<file path="config.mk">
export PLATFORM = ihp-sg13g2
export DESIGN_NAME = demux4_dispatcher
export DESIGN_NICKNAME = d
export VERILOG_FILES = /design/src/rtl/demux4_dispatcher_pkg.sv /design/src/rtl/demux4_dispatcher_valid_demux4.sv /design/src/rtl/demux4_dispatcher.sv
export SDC_FILE = /design/constraint.sdc
export NUM_CORES = 1
export LEC_CHECK = 0
export BUFFER_PORTS_ARGS = -buffer_cell sg13g2_buf_1
export CAP_MARGIN = 20
export CORE_AREA = 18 18 81 84
export DETAILED_ROUTE_END_ITERATION = 16
export DIE_AREA = 0 0 99 102
export PLACE_DENSITY = 0.67
export SLEW_MARGIN = 10
export SYNTH_ARGS = -nofsm -noshare
export SYNTH_HDL_FRONTEND = slang
export SYNTH_HIERARCHICAL = 1
export SYNTH_SLANG_ARGS = --single-unit
</file>
<file path="constraint.sdc">
create_clock -name clk -period 3.5 [get_ports clk]
set_clock_uncertainty 0.1 [all_clocks]
set_input_delay 0.7 -clock clk [delete_from_list [all_inputs] [get_ports clk]]
set_output_delay 0.7 -clock clk [all_outputs]
set_load 0.1 [all_outputs]
</file>
<file path="src/rtl/demux4_dispatcher_pkg.sv">
// Shared definitions for the 1-to-4 dispatcher: FSM state encoding, mode
// constants, channel count and the round-robin pointer helper.
package demux4_dispatcher_pkg;

   localparam int NCH = 4;

   typedef enum logic {
      ST_IDLE = 1'b0,
      ST_HOLD = 1'b1
   } state_t;

   localparam logic MODE_ADDR = 1'b0;
   localparam logic MODE_RR   = 1'b1;

   function automatic logic [1:0] rr_advance(input logic [1:0] ptr);
      return ptr + 2'd1;
   endfunction

endpackage

</file>
<file path="src/rtl/demux4_dispatcher_valid_demux4.sv">
// One-hot valid decoder: raises exactly one sink valid while a word is held.
module valid_demux4
   import demux4_dispatcher_pkg::*;
(
   input  logic           hold,
   input  logic [1:0]     sel,
   output logic [NCH-1:0] out_valid
);

   always_comb begin
      out_valid = '0;
      if (hold) out_valid[sel] = 1'b1;
   end

endmodule

</file>
<file path="src/rtl/demux4_dispatcher.sv">
// 1-to-4 dispatcher: captures one word per handshake and presents it to an
// addressed or round-robin sink. Optional drop-on-timeout via DEMUX_TIMEOUT_EN.
module demux4_dispatcher
   import demux4_dispatcher_pkg::*;
#(
   parameter int WIDTH   = 8,
   parameter int TIMEOUT = 15
) (
   input  logic             clk,
   input  logic             rst_n,
   input  logic             in_valid,
   input  logic [WIDTH-1:0] in_data,
   input  logic [1:0]       in_dest,
   input  logic             mode,
   output logic             in_ready,
   output logic [NCH-1:0]   out_valid,
   output logic [WIDTH-1:0] out_data,
   input  logic [NCH-1:0]   out_ready,
   output logic [1:0]       sel,
   output logic             busy,
   output logic [7:0]       drop_cnt
);

   if (TIMEOUT < 1 || TIMEOUT > 255) begin : g_bad_timeout
      $error("demux4_dispatcher: TIMEOUT must be in 1..255");
   end

   state_t           state;
   state_t           state_nxt;
   logic [WIDTH-1:0] data_q;
   logic [1:0]       sel_q;
   logic [1:0]       rr_ptr;
   logic [1:0]       rr_ptr_nxt;
   logic             rr_word;
   logic             hold;
   logic             xfer;
   logic             drop;
   logic             leave;
   logic             capture;

   always_ff @(posedge clk or negedge rst_n) begin
      if (!rst_n) state <= ST_IDLE;
      else        state <= state_nxt;
   end

   always_comb begin
      state_nxt = state;
      case (state)
         ST_IDLE: if (in_valid) state_nxt = ST_HOLD;
         ST_HOLD: begin
            if (drop)      state_nxt = ST_IDLE;
            else if (xfer) state_nxt = in_valid ? ST_HOLD : ST_IDLE;
         end
         default: state_nxt = ST_IDLE;
      endcase
   end

   // A drop cycle needs no special case here: the selected ready is low then.
   always_comb begin
      hold     = (state == ST_HOLD);
      busy     = hold;
      in_ready = hold ? out_ready[sel_q] : 1'b1;
   end

   // A back-to-back round-robin capture must see the pointer already advanced
   // by the word leaving on the same edge.
   always_comb begin
      xfer       = hold & out_ready[sel_q];
      leave      = xfer | drop;
      capture    = in_valid & in_ready;
      rr_ptr_nxt = (leave && rr_word) ? rr_advance(rr_ptr) : rr_ptr;
   end

   always_ff @(posedge clk or negedge rst_n) begin
      if (!rst_n) begin
         data_q  <= '0;
         sel_q   <= 2'd0;
         rr_ptr  <= 2'd0;
         rr_word <= 1'b0;
      end else begin
         rr_ptr <= rr_ptr_nxt;
         if (capture) begin
            data_q  <= in_data;
            sel_q   <= (mode == MODE_ADDR) ? in_dest : rr_ptr_nxt;
            rr_word <= (mode == MODE_RR);
         end
      end
   end

`ifdef DEMUX_TIMEOUT_EN
   logic [7:0] wait_cnt;

   function automatic logic [7:0] sat_inc(input logic [7:0] v);
      return (v == 8'hFF) ? v : v + 8'd1;
   endfunction

   always_comb drop = hold & ~xfer & (wait_cnt == 8'(TIMEOUT - 1));

   always_ff @(posedge clk or negedge rst_n) begin
      if (!rst_n) begin
         wait_cnt <= 8'd0;
         drop_cnt <= 8'd0;
      end else begin
         if (capture)           wait_cnt <= 8'd0;
         else if (hold && !xfer) wait_cnt <= wait_cnt + 8'd1;
         if (drop) drop_cnt <= sat_inc(drop_cnt);
      end
   end
`else
   always_comb drop = 1'b0;
   assign drop_cnt = 8'd0;
`endif

   valid_demux4 u_valid_demux4 (
      .hold      (hold),
      .sel       (sel_q),
      .out_valid (out_valid)
   );

   assign out_data = data_q;
   assign sel      = sel_q;

endmodule

</file>
<file path="ihp-sg13g2_excerpts/config.mk">
# Excerpt of ihp-sg13g2/config.mk
# A value set with ?= is a default, which the design's own settings replace.
export DONT_USE_CELLS += \
sg13g2_lgcp_1 \
sg13g2_sighold \
sg13g2_slgcp_1 \
sg13g2_dfrbp_2
export IO_PLACER_V ?= Metal2
export IO_PLACER_H ?= Metal3
export CORE_MARGIN ?= 17.5
export PLACE_DENSITY ?= 0.65
export MIN_ROUTING_LAYER    ?= Metal2
export MAX_ROUTING_LAYER    ?= Metal5
</file>
<file path="ihp-sg13g2_excerpts/tech.lef">
# Excerpt of ihp-sg13g2/lef/sg13g2_tech.lef
LAYER Metal2
  TYPE ROUTING ;
  DIRECTION VERTICAL ;
  PITCH 0.48 ;
  WIDTH 0.20 ;
END Metal2
LAYER Metal3
  TYPE ROUTING ;
  DIRECTION HORIZONTAL ;
  PITCH 0.42 ;
  WIDTH 0.20 ;
END Metal3
LAYER Metal4
  TYPE ROUTING ;
  DIRECTION VERTICAL ;
  PITCH 0.48 ;
  WIDTH 0.20 ;
END Metal4
LAYER Metal5
  TYPE ROUTING ;
  DIRECTION HORIZONTAL ;
  PITCH 0.42 ;
  WIDTH 0.20 ;
END Metal5
# Excerpt of ihp-sg13g2/lef/sg13g2_stdcell.lef
SITE CoreSite
  CLASS CORE ;
  SIZE 0.48 BY 3.78 ;
END CoreSite
</file>
<file path="ihp-sg13g2_excerpts/setRC.tcl">
# Excerpt of ihp-sg13g2/setRC.tcl
# Resistance in kohm and capacitance in pF, per um of wire. Final timing uses extracted values instead.
set_layer_rc -layer Metal2 -resistance 2.53519E-03 -capacitance 1.69121E-04
set_layer_rc -layer Metal3 -resistance 1.54329E-03 -capacitance 1.82832E-04
set_layer_rc -layer Metal4 -resistance 6.31424E-04 -capacitance 1.66454E-04
set_layer_rc -layer Metal5 -resistance 6.84051E-04 -capacitance 8.57431E-05
set_wire_rc -signal -resistance 2.07259E-03 -capacitance 1.73072E-04
set_wire_rc -clock -resistance 2.48603E-03 -capacitance 1.44812E-04
</file>
<file path="ihp-sg13g2_excerpts/cells.lib">
/* An excerpt, not the whole library; the values are those that the flow read. Cells: for some kinds
   of gate, the type with the most instances after synthesis of run 1. It also covers part of the
   worst setup path after layout of run 1. Delay tables are given for some arcs of that path, cut to
   the rows and columns near its slews and loads. Everything else is left out. */
/* ihp-sg13g2/lib/sg13g2_stdcell_typ_1p20V_25C.lib */
library (sg13g2_stdcell_typ_1p20V_25C) {
  delay_model : table_lookup;
  capacitive_load_unit (1,pf);
  leakage_power_unit : "1pW";
  time_unit : "1ns";
  voltage_unit : "1V";
  nom_temperature : 25;
  nom_voltage : 1.2;
  operating_conditions (sg13g2_stdcell_typ_1p20V_25C) {
    process : 1;
    temperature : 25;
    voltage : 1.2;
  }
  lu_table_template (TIMING_DELAY_7x7ds1) {
    variable_1 : input_net_transition;
    variable_2 : total_output_net_capacitance;
  }
  cell (sg13g2_buf_1) {
    area : 7.2576;
    cell_leakage_power : 110.317;
    pin (X) {
      direction : "output";
      function : "A";
      timing () {
        related_pin : "A";
        timing_sense : positive_unate;
        timing_type : combinational;
        cell_rise (TIMING_DELAY_7x7ds1) {
          index_1 ("0.0186, 0.0966");
          index_2 ("0.001, 0.0234, 0.039, 0.0648, 0.108, 0.18");
          values ( \
            "0.0497009, 0.115315, 0.158891, 0.230819, 0.350969, 0.551218", \
            "0.0829743, 0.149228, 0.192875, 0.26469, 0.385024, 0.585176" \
          );
        }
      }
    }
    pin (A) {
      direction : "input";
      capacitance : 0.00226339;
    }
  }
  cell (sg13g2_dfrbpq_1) {
    area : 48.9888;
    cell_leakage_power : 510.516;
    pin (Q) {
      direction : "output";
      function : "IQ";
    }
    pin (CLK) {
      direction : "input";
      capacitance : 0.00276968;
    }
    pin (D) {
      direction : "input";
      capacitance : 0.00141962;
    }
    pin (RESET_B) {
      direction : "input";
      capacitance : 0.00508666;
    }
    ff (IQ,IQN) {
      clear : "RESET_B'";
      clocked_on : "CLK";
      next_state : "D";
    }
  }
  cell (sg13g2_mux2_1) {
    area : 18.144;
    cell_leakage_power : 246.339;
    pin (X) {
      direction : "output";
      function : "(!S*A0)+(S*A1)";
    }
    pin (A0) {
      direction : "input";
      capacitance : 0.00278055;
    }
    pin (A1) {
      direction : "input";
      capacitance : 0.00288461;
    }
    pin (S) {
      direction : "input";
      capacitance : 0.00505031;
    }
  }
  cell (sg13g2_mux4_1) {
    area : 38.1024;
    pin (X) {
      direction : "output";
      function : "(A0*(!S0*!S1))+(A1*(S0*!S1))+(A2*(!S0*S1))+(A3*(S0*S1))";
      timing () {
        related_pin : "A2";
        timing_sense : positive_unate;
        timing_type : combinational;
        cell_rise (TIMING_DELAY_7x7ds1) {
          index_1 ("0.0186, 0.0966");
          index_2 ("0.001, 0.0234, 0.039");
          values ( \
            "0.14247, 0.223085, 0.268214", \
            "0.176387, 0.257096, 0.302233" \
          );
        }
      }
    }
    pin (A0) {
      direction : "input";
      capacitance : 0.0027824;
    }
    pin (A1) {
      direction : "input";
      capacitance : 0.00275974;
    }
    pin (A2) {
      direction : "input";
      capacitance : 0.00278105;
    }
    pin (A3) {
      direction : "input";
      capacitance : 0.00284281;
    }
    pin (S0) {
      direction : "input";
      capacitance : 0.00824878;
    }
    pin (S1) {
      direction : "input";
      capacitance : 0.00501805;
    }
  }
  cell (sg13g2_nand2b_2) {
    area : 14.5152;
    pin (Y) {
      direction : "output";
      function : "!(!A_N*B)";
      timing () {
        related_pin : "A_N";
        timing_sense : positive_unate;
        timing_type : combinational;
        cell_rise (TIMING_DELAY_7x7ds1) {
          index_1 ("0.0186, 0.0966, 0.174");
          index_2 ("0.001, 0.0468, 0.078");
          values ( \
            "0.0679004, 0.13623, 0.179769", \
            "0.107314, 0.176272, 0.219833", \
            "0.133942, 0.204032, 0.247426" \
          );
        }
      }
    }
    pin (A_N) {
      direction : "input";
      capacitance : 0.00219968;
    }
    pin (B) {
      direction : "input";
      capacitance : 0.00561566;
    }
  }
}
</file>
Yosys cells after proc, flatten, opt, wreduce, memory -nomap -nowiden
Cells that the tools add are included.
- logic and storage cells: 24
- input port bits: 18
- memory bits (read-only): 0
- bits in latches: 0
- memory bits (writable): 0
- memories kept: 0
- output and inout port bits: 24
- register bits after elaboration: 14
- shift operators: 0
- $add $sub $neg: 1
- divide/modulo/power cells: 0
- equal/unequal tests: 0
- reduce and logical (&&, ||, !) cells: 2
- order comparisons: 2
- bitwise gates (word level): 3
- mux-type cells: 11
- $mul: 0
- operator list (operator ; count):
    two-way mux 1 bit ; 5
    two-way mux 2 bit ; 2
    two-way mux 4 bit ; 1
    less-than comparator 2 x 3 -> 1 bit (second input constant) ; 1
    adder 2 x 1 -> 2 bit (second input constant) ; 1
    AND 1 bit ; 2
    binary-select mux 1 bit (select 2 bit) ; 1
    demux 1 bit (select 2 bit) ; 1
    >= comparator 2 x 1 -> 1 bit (second input constant) ; 1
    logical AND 1 bit ; 2
    one-hot mux 1 bit (2 select lines) ; 1
    NOT 1 bit ; 1

Logic depth before layout (Yosys ltp)
Gate-level depths: netlist of run 1.
- word-level depth: 6
- depth in mapped cells: 7

Modules after synthesis
Netlist of run 1, hierarchy kept.
- modules (own cells, without submodules) (module ; seq. area each (µm²) ; cells each ; instances ; area an instance (µm²)):
    demux4_dispatcher ; 685.8 ; 57 ; 1 ; 1226.5
    valid_demux4 ; 0.0 ; 6 ; 1 ; 61.7

Worst setup path after synthesis of run 1
OpenSTA, ideal clock, no wires.
- path type: register to output
- start: register sel_q[1] (netlist: sel[1])
- end: output port out_valid[2]
- cell stages (with the launch flop): 3
- required time: 2.700 ns
- path slack: 1.426 ns
- arrival time: 1.274 ns
- path through: dfrbpq_1 -> nand2_1 -> nor2_1
- word-level cells in the longest chain between the ends: 5
- elaborated cells between the ends (all ways): 6
- classes of those cells: 2 x order compare; 3 x mux; 1 x reduce/logical
- ends and longest elaborated chain (element ; RTL line ; source):
    start: declaration ; demux4_dispatcher.sv:31 ; logic [1:0] sel_q;
    start signal: assignment ; demux4_dispatcher.sv:84 ; sel_q <= (mode == MODE_ADDR) ? in_dest : rr_ptr_nxt;
    less-than comparator 2 x 3 -> 1 bit (not written as such) or >= comparator 2 x 1 -> 1 bit (tied branches) ; demux4_dispatcher_valid_demux4.sv:12 ; if (hold) out_valid[sel] = 1'b1;
    logical AND 1 bit (not written as such) ; demux4_dispatcher_valid_demux4.sv:12 ;
    two-way mux 1 bit (not written as such) ; demux4_dispatcher_valid_demux4.sv:12 ;
    demux 1 bit (select 2 bit) (*) ; demux4_dispatcher_valid_demux4.sv:12 ;
    two-way mux 4 bit (*) ; demux4_dispatcher_valid_demux4.sv:12 ;
    end: declaration ; demux4_dispatcher.sv:16 ; output logic [NCH-1:0] out_valid,
Every way passes the cells marked *; elsewhere a longest branch is shown, timed or not.

Worst setup path after layout of run 1
- start: input port out_ready[2]
- end: output port in_ready
- word-level cells in the longest chain between the ends: 3
- ends and longest elaborated chain (element ; RTL line ; source):
    start: declaration ; demux4_dispatcher.sv:18 ; input logic [NCH-1:0] out_ready,
    binary-select mux 1 bit (select 2 bit) ; demux4_dispatcher.sv:62 ; in_ready = hold ? out_ready[sel_q] : 1'b1;
    two-way mux 1 bit (not written as such) ; demux4_dispatcher.sv:62 ;
    two-way mux 1 bit ; demux4_dispatcher.sv:62 ;
    end: declaration ; demux4_dispatcher.sv:15 ; output logic in_ready,
No other way between the ends. The select of a mux whose other input is x is not followed.

Use of the excerpt's cells after synthesis of run 1
- instances and area (cell type ; count ; area of all instances (µm²)):
    dfrbpq_1 ; 14 ; 685.8
    mux2_1 ; 12 ; 217.7
    buf_1 ; 8 ; 58.1
    mux4_1 ; 1 ; 38.1
    nand2b_2 ; 1 ; 14.5
    other types (17) ; 27 ; 274.0
    all cells ; 63 ; 1288.2

Cell delays on the worst setup path of the routed design of run 1
Loads are pin plus wire capacitance. Wire resistance can move a delay away from a plain table lookup.
- path type: input to output
- arrival at the input port: 0.7000 ns
- arc by arc (cell type ; timing arc ; edges ; wire delay to the input (ns) ; input transition (ns) ; output load (pF) ; arc delay (ns)):
    buf_1 ; A to X ; rise to rise ; 0.0001 ; 0.0002 ; 0.0096 ; 0.0670
    mux4_1 ; A2 to X ; rise to rise ; 0.0001 ; 0.0470 ; 0.0056 ; 0.1715
    nand2b_2 ; A_N to Y ; rise to rise ; 0.0001 ; 0.0460 ; 0.0126 ; 0.0990
    buf_1 ; A to X ; rise to rise ; 0.0001 ; 0.0467 ; 0.1044 ; 0.3518
- arrival time: 1.3916 ns
- required time: 2.7000 ns
- path slack: 1.3084 ns

==> impl_metrics.env, run 1 <==
export IMPL_slew_headroom_pct=82.82
export IMPL_synth_compound_gate_area_share_pct=3.380
export IMPL_reg2reg_depth=5
export IMPL_syn_cell_area_um2=1288
export IMPL_synthDominantCellAreaShare_pct=53.24
export IMPL_layout_common_cells="36 x buf_1, 14 x dfrbpq_1, 12 x mux2_1"
export IMPL_critical_path_max_fanout=3
export IMPL_cts_root_buffer_cell="buf_2"
export IMPL_grt_usage_pct=3.588
export IMPL_synth_seq_cells=14
export IMPL_grt_pass1_wl_um=3931
export IMPL_hold_viol=0
export IMPL_rsz0062_at_grt="false"
export IMPL_viasPerCell=5.081
export IMPL_routed_wl_um=2482
export IMPL_synth_xor_area_share_pct=1.127
export IMPL_cp_end_kind="primary output"
export IMPL_synth_cells=63
export IMPL_dp_cells=96
export IMPL_synth_area_per_cell_um2=20.45
export IMPL_cts_resized=0
export IMPL_setup_tns_final_ps=0
export IMPL_design_area_um2=1531
export IMPL_place_congestion=0.4884
export IMPL_grt_max_degree=9
export IMPL_overflow=0
export IMPL_setup_viol=0
export IMPL_status="finished clean"
export IMPL_ios=42
export IMPL_num_antenna_cells=0
export IMPL_reg2reg_slack_ps=2150
export IMPL_final_common_cell="buf_1"
export IMPL_tightest_slew_ps=430.8
export IMPL_io_buffers=33
export IMPL_cts_max_level=1
export IMPL_drt_first_pass_iters=2
export IMPL_drc=0
export IMPL_fmax_mhz=456.3
export IMPL_p_leak_nw=162.3
export IMPL_period_share_pct=62.62
export IMPL_synthFlopType="dfrbpq_1"
export IMPL_start_util_pct=32.13
export IMPL_clk_path_buf_depth=2
export IMPL_die_area_um2=10100
export IMPL_synthTopCellsByArea="dfrbpq_1 53%, mux2_1 17%, buf_1 4.5%, mux4_1 3.0%, and2_1 2.1%"
export IMPL_drv_fanout=0
export IMPL_synth_simple_area_share_pct=13.10
export IMPL_ir_worst_vdd_uv=2781
export IMPL_worstPathRequired_ps=2700
export IMPL_critPathLaunchType="primary input"
export IMPL_antenna_found_initial=0
export IMPL_clock_sinks=14
export IMPL_cts_made_buffers=3
export IMPL_final_nets=119
export IMPL_die_h_um=102
export IMPL_ys_warn_count=4
export IMPL_timing_final_crit_period_ps=2192
export IMPL_taps=0
export IMPL_cp_data_arrival_time_ps=1390
export IMPL_detailed_place_hpwl_um=2174
export IMPL_wire_per_inst_um=25.07
export IMPL_yosys_area_top_type="dfrbpq_1"
export IMPL_clkSlewWorstSetupHoldPaths_ps=70
export IMPL_synth_comb_area_leader="multiplexers"
export IMPL_placed_area_um2=1504
export IMPL_cts_tree="done"
export IMPL_critPathKind="in -> out"
export IMPL_hold_path_class="reg -> reg"
export IMPL_die_x_um=99
export IMPL_synth_distinct_cells=22
export IMPL_vias=503
export IMPL_hold_depth=1
export IMPL_layout_cells_non_filler=99
export IMPL_r2r_end="out_data[6]"
export IMPL_std_cell_rows=17
export IMPL_min_from="rr_ptr[1]"
export IMPL_drive_gt1_share_pct=6.061
export IMPL_dr_first_iter_drc_count=16
export IMPL_core_um2=4010
export IMPL_synth_yosys_seq_area_share_pct=53.24
export IMPL_min_to="rr_ptr[1]"
export IMPL_syn2layout_area_growth_pct=18.87
export IMPL_hold_buffers=0
export IMPL_dp_slack_ps=1305
export IMPL_drv_slew=0
export IMPL_clkLatencyLatePin_ps=160
export IMPL_worst_slack_ps=1308
export IMPL_hold_ws_ps=200.8
export IMPL_grt_pass1_vias=571
export IMPL_cap_violations=0
export IMPL_postCtsSetupBuffers=0
export IMPL_synth_area_mux_share_pct=19.86
export IMPL_power_per_cell_area_nw_per_um2=562.0
export IMPL_drtAntennaViolNets=0
export IMPL_reg2reg_from="sel[1]"
[where the power goes]
group	total [W]	internal [W]	switching, W
logic	0.000472	0.000110	0.000362
registers	0.000343	0.000312	0.0000314
clock network	0.0000456	0.0000172	0.0000283
total	0.000861	0.000439	0.000422
[worst max-delay path by stage]
stage,startpoint,end,slack (ps),depth (start not counted)
finish,out_ready[2],in_ready,1310,4
global route,out_ready[2],in_ready,1260,4
CTS,out_ready[2],in_ready,1300,4
detailed placement,out_ready[2],in_ready,1310,4
global placement,out_ready[3],in_ready,1340,4
floorplan,sel[1],out_valid[2],1430,2
[worst max-delay path, cell delays in order]
cell and delay, ps:
buf_1 70, mux4_1 170, nand2b_2 100, buf_1 350
[metrics by stage]
| step | power (W) | util, % |
|---|---|---|
| floorplan | 0.0007609 | - |
| global placement | 0.0008158 | 37.51 |
| detailed placement | 0.0008230 | 37.51 |
| CTS | 0.0008670 | 38.19 |
| global route | 0.0008965 | 38.19 |
| finish | 0.0008606 | 38.19 |
[state kept, by name, indices dropped and copies added (netlist names)]
name,flops
out_data,8
rr_ptr,2
busy,1
sel,2
rr_word,1
[layout make-up]
class,count,area (um^2)
multi-input cells,35,482.6
fillers,250,2478
flip-flops and latches,14,685.8
repair buffers,36,261.3
tie cells,8,58.06
clock buffers,3,27.22
inverters,3,16.33
[synth_stat cells (2+ instances only)]
cell      instances
a21o_1            2
and2_1            3
buf_1             8
dfrbpq_1         14
inv_1             3
mux2_1           12
nand2_1           2
nand4_1           2
nor2b_1           3
nor2b_2           2
[cells by family after synthesis]
kind of cell	Yosys count
compound gates	4
xor+xnor	1
mux	13
simple gates	17
buf+inv	13
other cells	1
flops	14
[metal layers]
metal | up-vias | track usage, % | routed length, um
Metal1 | 282 | - | -
Metal2 | 213 | 10.01 | 1565
Metal3 | 8 | 4.868 | 899
Metal4 | 0 | 0 | 16
Metal5 | - | 0 | 0
No activity file was read; power rests on OpenSTA's default activity.
==> inputs of run 2 (changes only) <==
--- a/config.mk
+++ b/config.mk
@@ -5,12 +5,13 @@
 export SDC_FILE = /design/constraint.sdc
 export NUM_CORES = 1
 export LEC_CHECK = 0
+export ABC_AREA = 1
 export BUFFER_PORTS_ARGS = -buffer_cell sg13g2_buf_1
 export CAP_MARGIN = 20
 export CORE_AREA = 18 18 81 84
 export DETAILED_ROUTE_END_ITERATION = 16
 export DIE_AREA = 0 0 99 102
-export PLACE_DENSITY = 0.67
+export PLACE_DENSITY = 0.71
 export SLEW_MARGIN = 10
 export SYNTH_ARGS = -nofsm -noshare
 export SYNTH_HDL_FRONTEND = slang
==> constraint.sdc (replaced) <==
create_clock -name clk -period 1.8 [get_ports clk]
set_clock_uncertainty 0.1 [all_clocks]
set_input_delay 0.36 -clock clk [delete_from_list [all_inputs] [get_ports clk]]
set_output_delay 0.36 -clock clk [all_outputs]
set_load 0.1 [all_outputs]
==> run 2 against run 1 <==
Sequential power increased by 100%. Global-route usage increased by 0.10 points. Utilization increased by 1.7 points. Setup slack got worse by 920 ps. Die area unchanged. Critical path depth increased by 1. Cell count increased by 18%. Sequential cell count unchanged. Wire length increased by 4.4%. Largest cell class unchanged. Highest routed layer unchanged.
==> impl_metrics.env, run 2 <==
export IMPL_status="finished clean"
export IMPL_fin_util_pct=39.91
export IMPL_viasPerCell=4.795
export IMPL_cts_root_buffer_cell="buf_2"
export IMPL_dr_first_iter_drc_count=19
export IMPL_power_per_cell_area_nw_per_um2=1116
export IMPL_drv_slew=0
export IMPL_yosys_area_top_type="dfrbpq_1"
export IMPL_fillCellCount=264
export IMPL_r2r_end="out_data[0]"
export IMPL_antenna_found_initial=0
export IMPL_vias=561
export IMPL_core_um2=4010
export IMPL_drt_first_pass_iters=4
export IMPL_hold_path_class="reg -> reg"
export IMPL_final_common_cell="buf_1"
export IMPL_reg2reg_from="sel[0]"
export IMPL_cts_resized=0
export IMPL_clkLatencyLatePin_ps=170
export IMPL_largest_reg_flops=8
export IMPL_cp_data_arrival_time_ps=950
export IMPL_reg2reg_slack_ps=530
export IMPL_multiInputGateArea_um2=511.7
export IMPL_hold_ws_ps=224.5
export IMPL_min_to="rr_word"
export IMPL_grt_usage_pct=3.692
export IMPL_setup_viol=0
export IMPL_io_buffers=33
export IMPL_wire_per_inst_um=22.15
export IMPL_critPathTopFamily="flip-flops"
export IMPL_num_antenna_cells=0
export IMPL_critPathKind="reg -> out"
export IMPL_synth_area_per_cell_um2=16.64
export IMPL_hold_buffers=0
export IMPL_period_share_pct=78.58
export IMPL_critical_path_max_fanout=7
export IMPL_slew_headroom_pct=82.97
export IMPL_design_area_um2=1600
export IMPL_drive_gt1_share_pct=14.53
export IMPL_drv_fanout=0
export IMPL_placed_area_um2=1573
export IMPL_die_x_um=99
export IMPL_ys_warn_count=4
export IMPL_tightest_slew_ps=426.9
export IMPL_synthTopCellsByArea="dfrbpq_1 51%, mux2_1 11%, nand2_1 5.4%, nand2_2 4.8%, buf_1 4.3%"
export IMPL_clock_sinks=14
export IMPL_clkSlewWorstSetupHoldPaths_ps=70
export IMPL_cts_tree="done"
export IMPL_rsz0062_at_grt="false"
export IMPL_cts_made_buffers=3
export IMPL_drc=0
export IMPL_synth_yosys_seq_area_share_pct=50.87
export IMPL_die_area_um2=10100
export IMPL_start_util_pct=33.62
export IMPL_routed_wl_um=2591
export IMPL_synthDominantCellAreaShare_pct=50.87
export IMPL_grt_pass1_wl_um=4060
export IMPL_path_cells="nand2_1 -> nand3_1 -> nand2_1 -> nand2_2 -> buf_2"
export IMPL_total_power_w=0.001786
export IMPL_syn_cell_area_um2=1348
export IMPL_cap_violations=0
export IMPL_cp_end_kind="primary output"
export IMPL_ir_worst_vdd_uv=5864
export IMPL_hold_viol=0
export IMPL_timing_final_crit_period_ps=1414
export IMPL_cts_max_level=1
export IMPL_taps=0
export IMPL_synth_seq_cells=14
export IMPL_postCtsSetupBuffers=0
export IMPL_drtAntennaViolNets=0
export IMPL_clk_path_buf_depth=2
export IMPL_cp_common_cell="nand2_1"
export IMPL_std_cell_rows=17
export IMPL_synth_cells=81
export IMPL_ios=42
export IMPL_place_congestion=0.5383
export IMPL_setup_tns_final_ps=0
export IMPL_layout_common_cells="34 x buf_1, 14 x dfrbpq_1, 10 x nand2_1"
export IMPL_critPathMaxStageDelay_ps=290
export IMPL_die_h_um=102
export IMPL_min_from="rr_word"
export IMPL_syn2layout_area_growth_pct=18.71
export IMPL_critPathBufInv=1
export IMPL_synth_distinct_cells=22
export IMPL_synthFlopType="dfrbpq_1"
export IMPL_final_nets=137
export IMPL_p_leak_nw=155.4
export IMPL_overflow=0
export IMPL_critPathLaunchType="flop"
export IMPL_yosysMostFrequentCell="dfrbpq_1"
export IMPL_reg2reg_depth=8
export IMPL_hold_depth=1
export IMPL_crit_slowest_cell="dfrbpq_1"
export IMPL_fmax_mhz=707.0
export IMPL_grt_pass1_vias=630
export IMPL_regArea_um2=685.8
export IMPL_worstPathRequired_ps=1340
export IMPL_grt_max_degree=9
export IMPL_detailed_place_hpwl_um=2333
export IMPL_synthTopCellsByCount="14 x dfrbpq_1, 10 x nand2_1, 8 x buf_1, 8 x mux2_1"
-- run 2: cell count changes after synthesis, sizes merged, moves of 2 or more --
cell and change:
nand3 +3, nand2 +14, and2 -2, nor2 +6
mux2 -4, nor3 +2, inv +6
-- run 2: worst reg2reg max path, stage delays in order (launching register included) --
cell      delay [ps]
dfrbpq_1         290
inv_4             60
nand2_2           40
nand3_1           70
nand2_1           50
nand2_2           70
nand2_2           90
buf_1            200
mux2_1           200
-- run 2: cell families after synthesis --
kind of cell / count (synthesis) / share of synthesized area [%]
AOI/OAI and AO/OA: 2 / 1.615
DFF: 14 / 50.87
other: 1 / 0.5384
muxes: 8 / 10.77
buffers and inverters: 18 / 10.63
and+or+nand+nor: 38 / 25.57
-- run 2: area by class of cell --
cell class | instances | area share [%]
multi-input combinational | 48 | 31.97
clock buffer | 3 | 1.701
sequential | 14 | 42.86
tie | 8 | 3.628
inverter | 9 | 3.855
timing repair buffer | 35 | 15.99
-- run 2: report_power, final --
group	internal, W	switching (W)	total, W
Sequential	0.000622	0.0000737	0.000695
Clock	0.0000334	0.0000522	0.0000857
Combinational	0.000210	0.000794	0.00100
Total	0.000865	0.000920	0.00179
-- run 2: worst max-delay path by stage --
| stage | from | end | slack, ps | cells after the start |
|---|---|---|---|---|
| 2_1_floorplan | sel[1] | out_valid[2] | 80 | 2 |
| 3_3_place_gp | out_ready[1] | out_data[1] | 450 | 8 |
| 3_5_place_dp | out_ready[3] | out_data[5] | 400 | 8 |
| 4_1_cts | sel[0] | in_ready | 360 | 5 |
| 5_1_grt | sel[0] | in_ready | 260 | 5 |
| 6_report | sel[0] | in_ready | 390 | 5 |
-- run 2: routing by layer --
metal	global-route usage (%)	vias to the layer above	wire, um
Metal2	9.309	228	1400
Metal1	-	323	-
Metal5	0	-	0
Metal4	0	0	33
Metal3	5.797	10	1156
-- run 2: stage by stage --
step,std cells,setup slack (ps)
floorplan,88,77.89
global placement,114,445.3
detailed placement,114,399.0
CTS,117,359.2
global route,117,257.5
finish,117,385.6
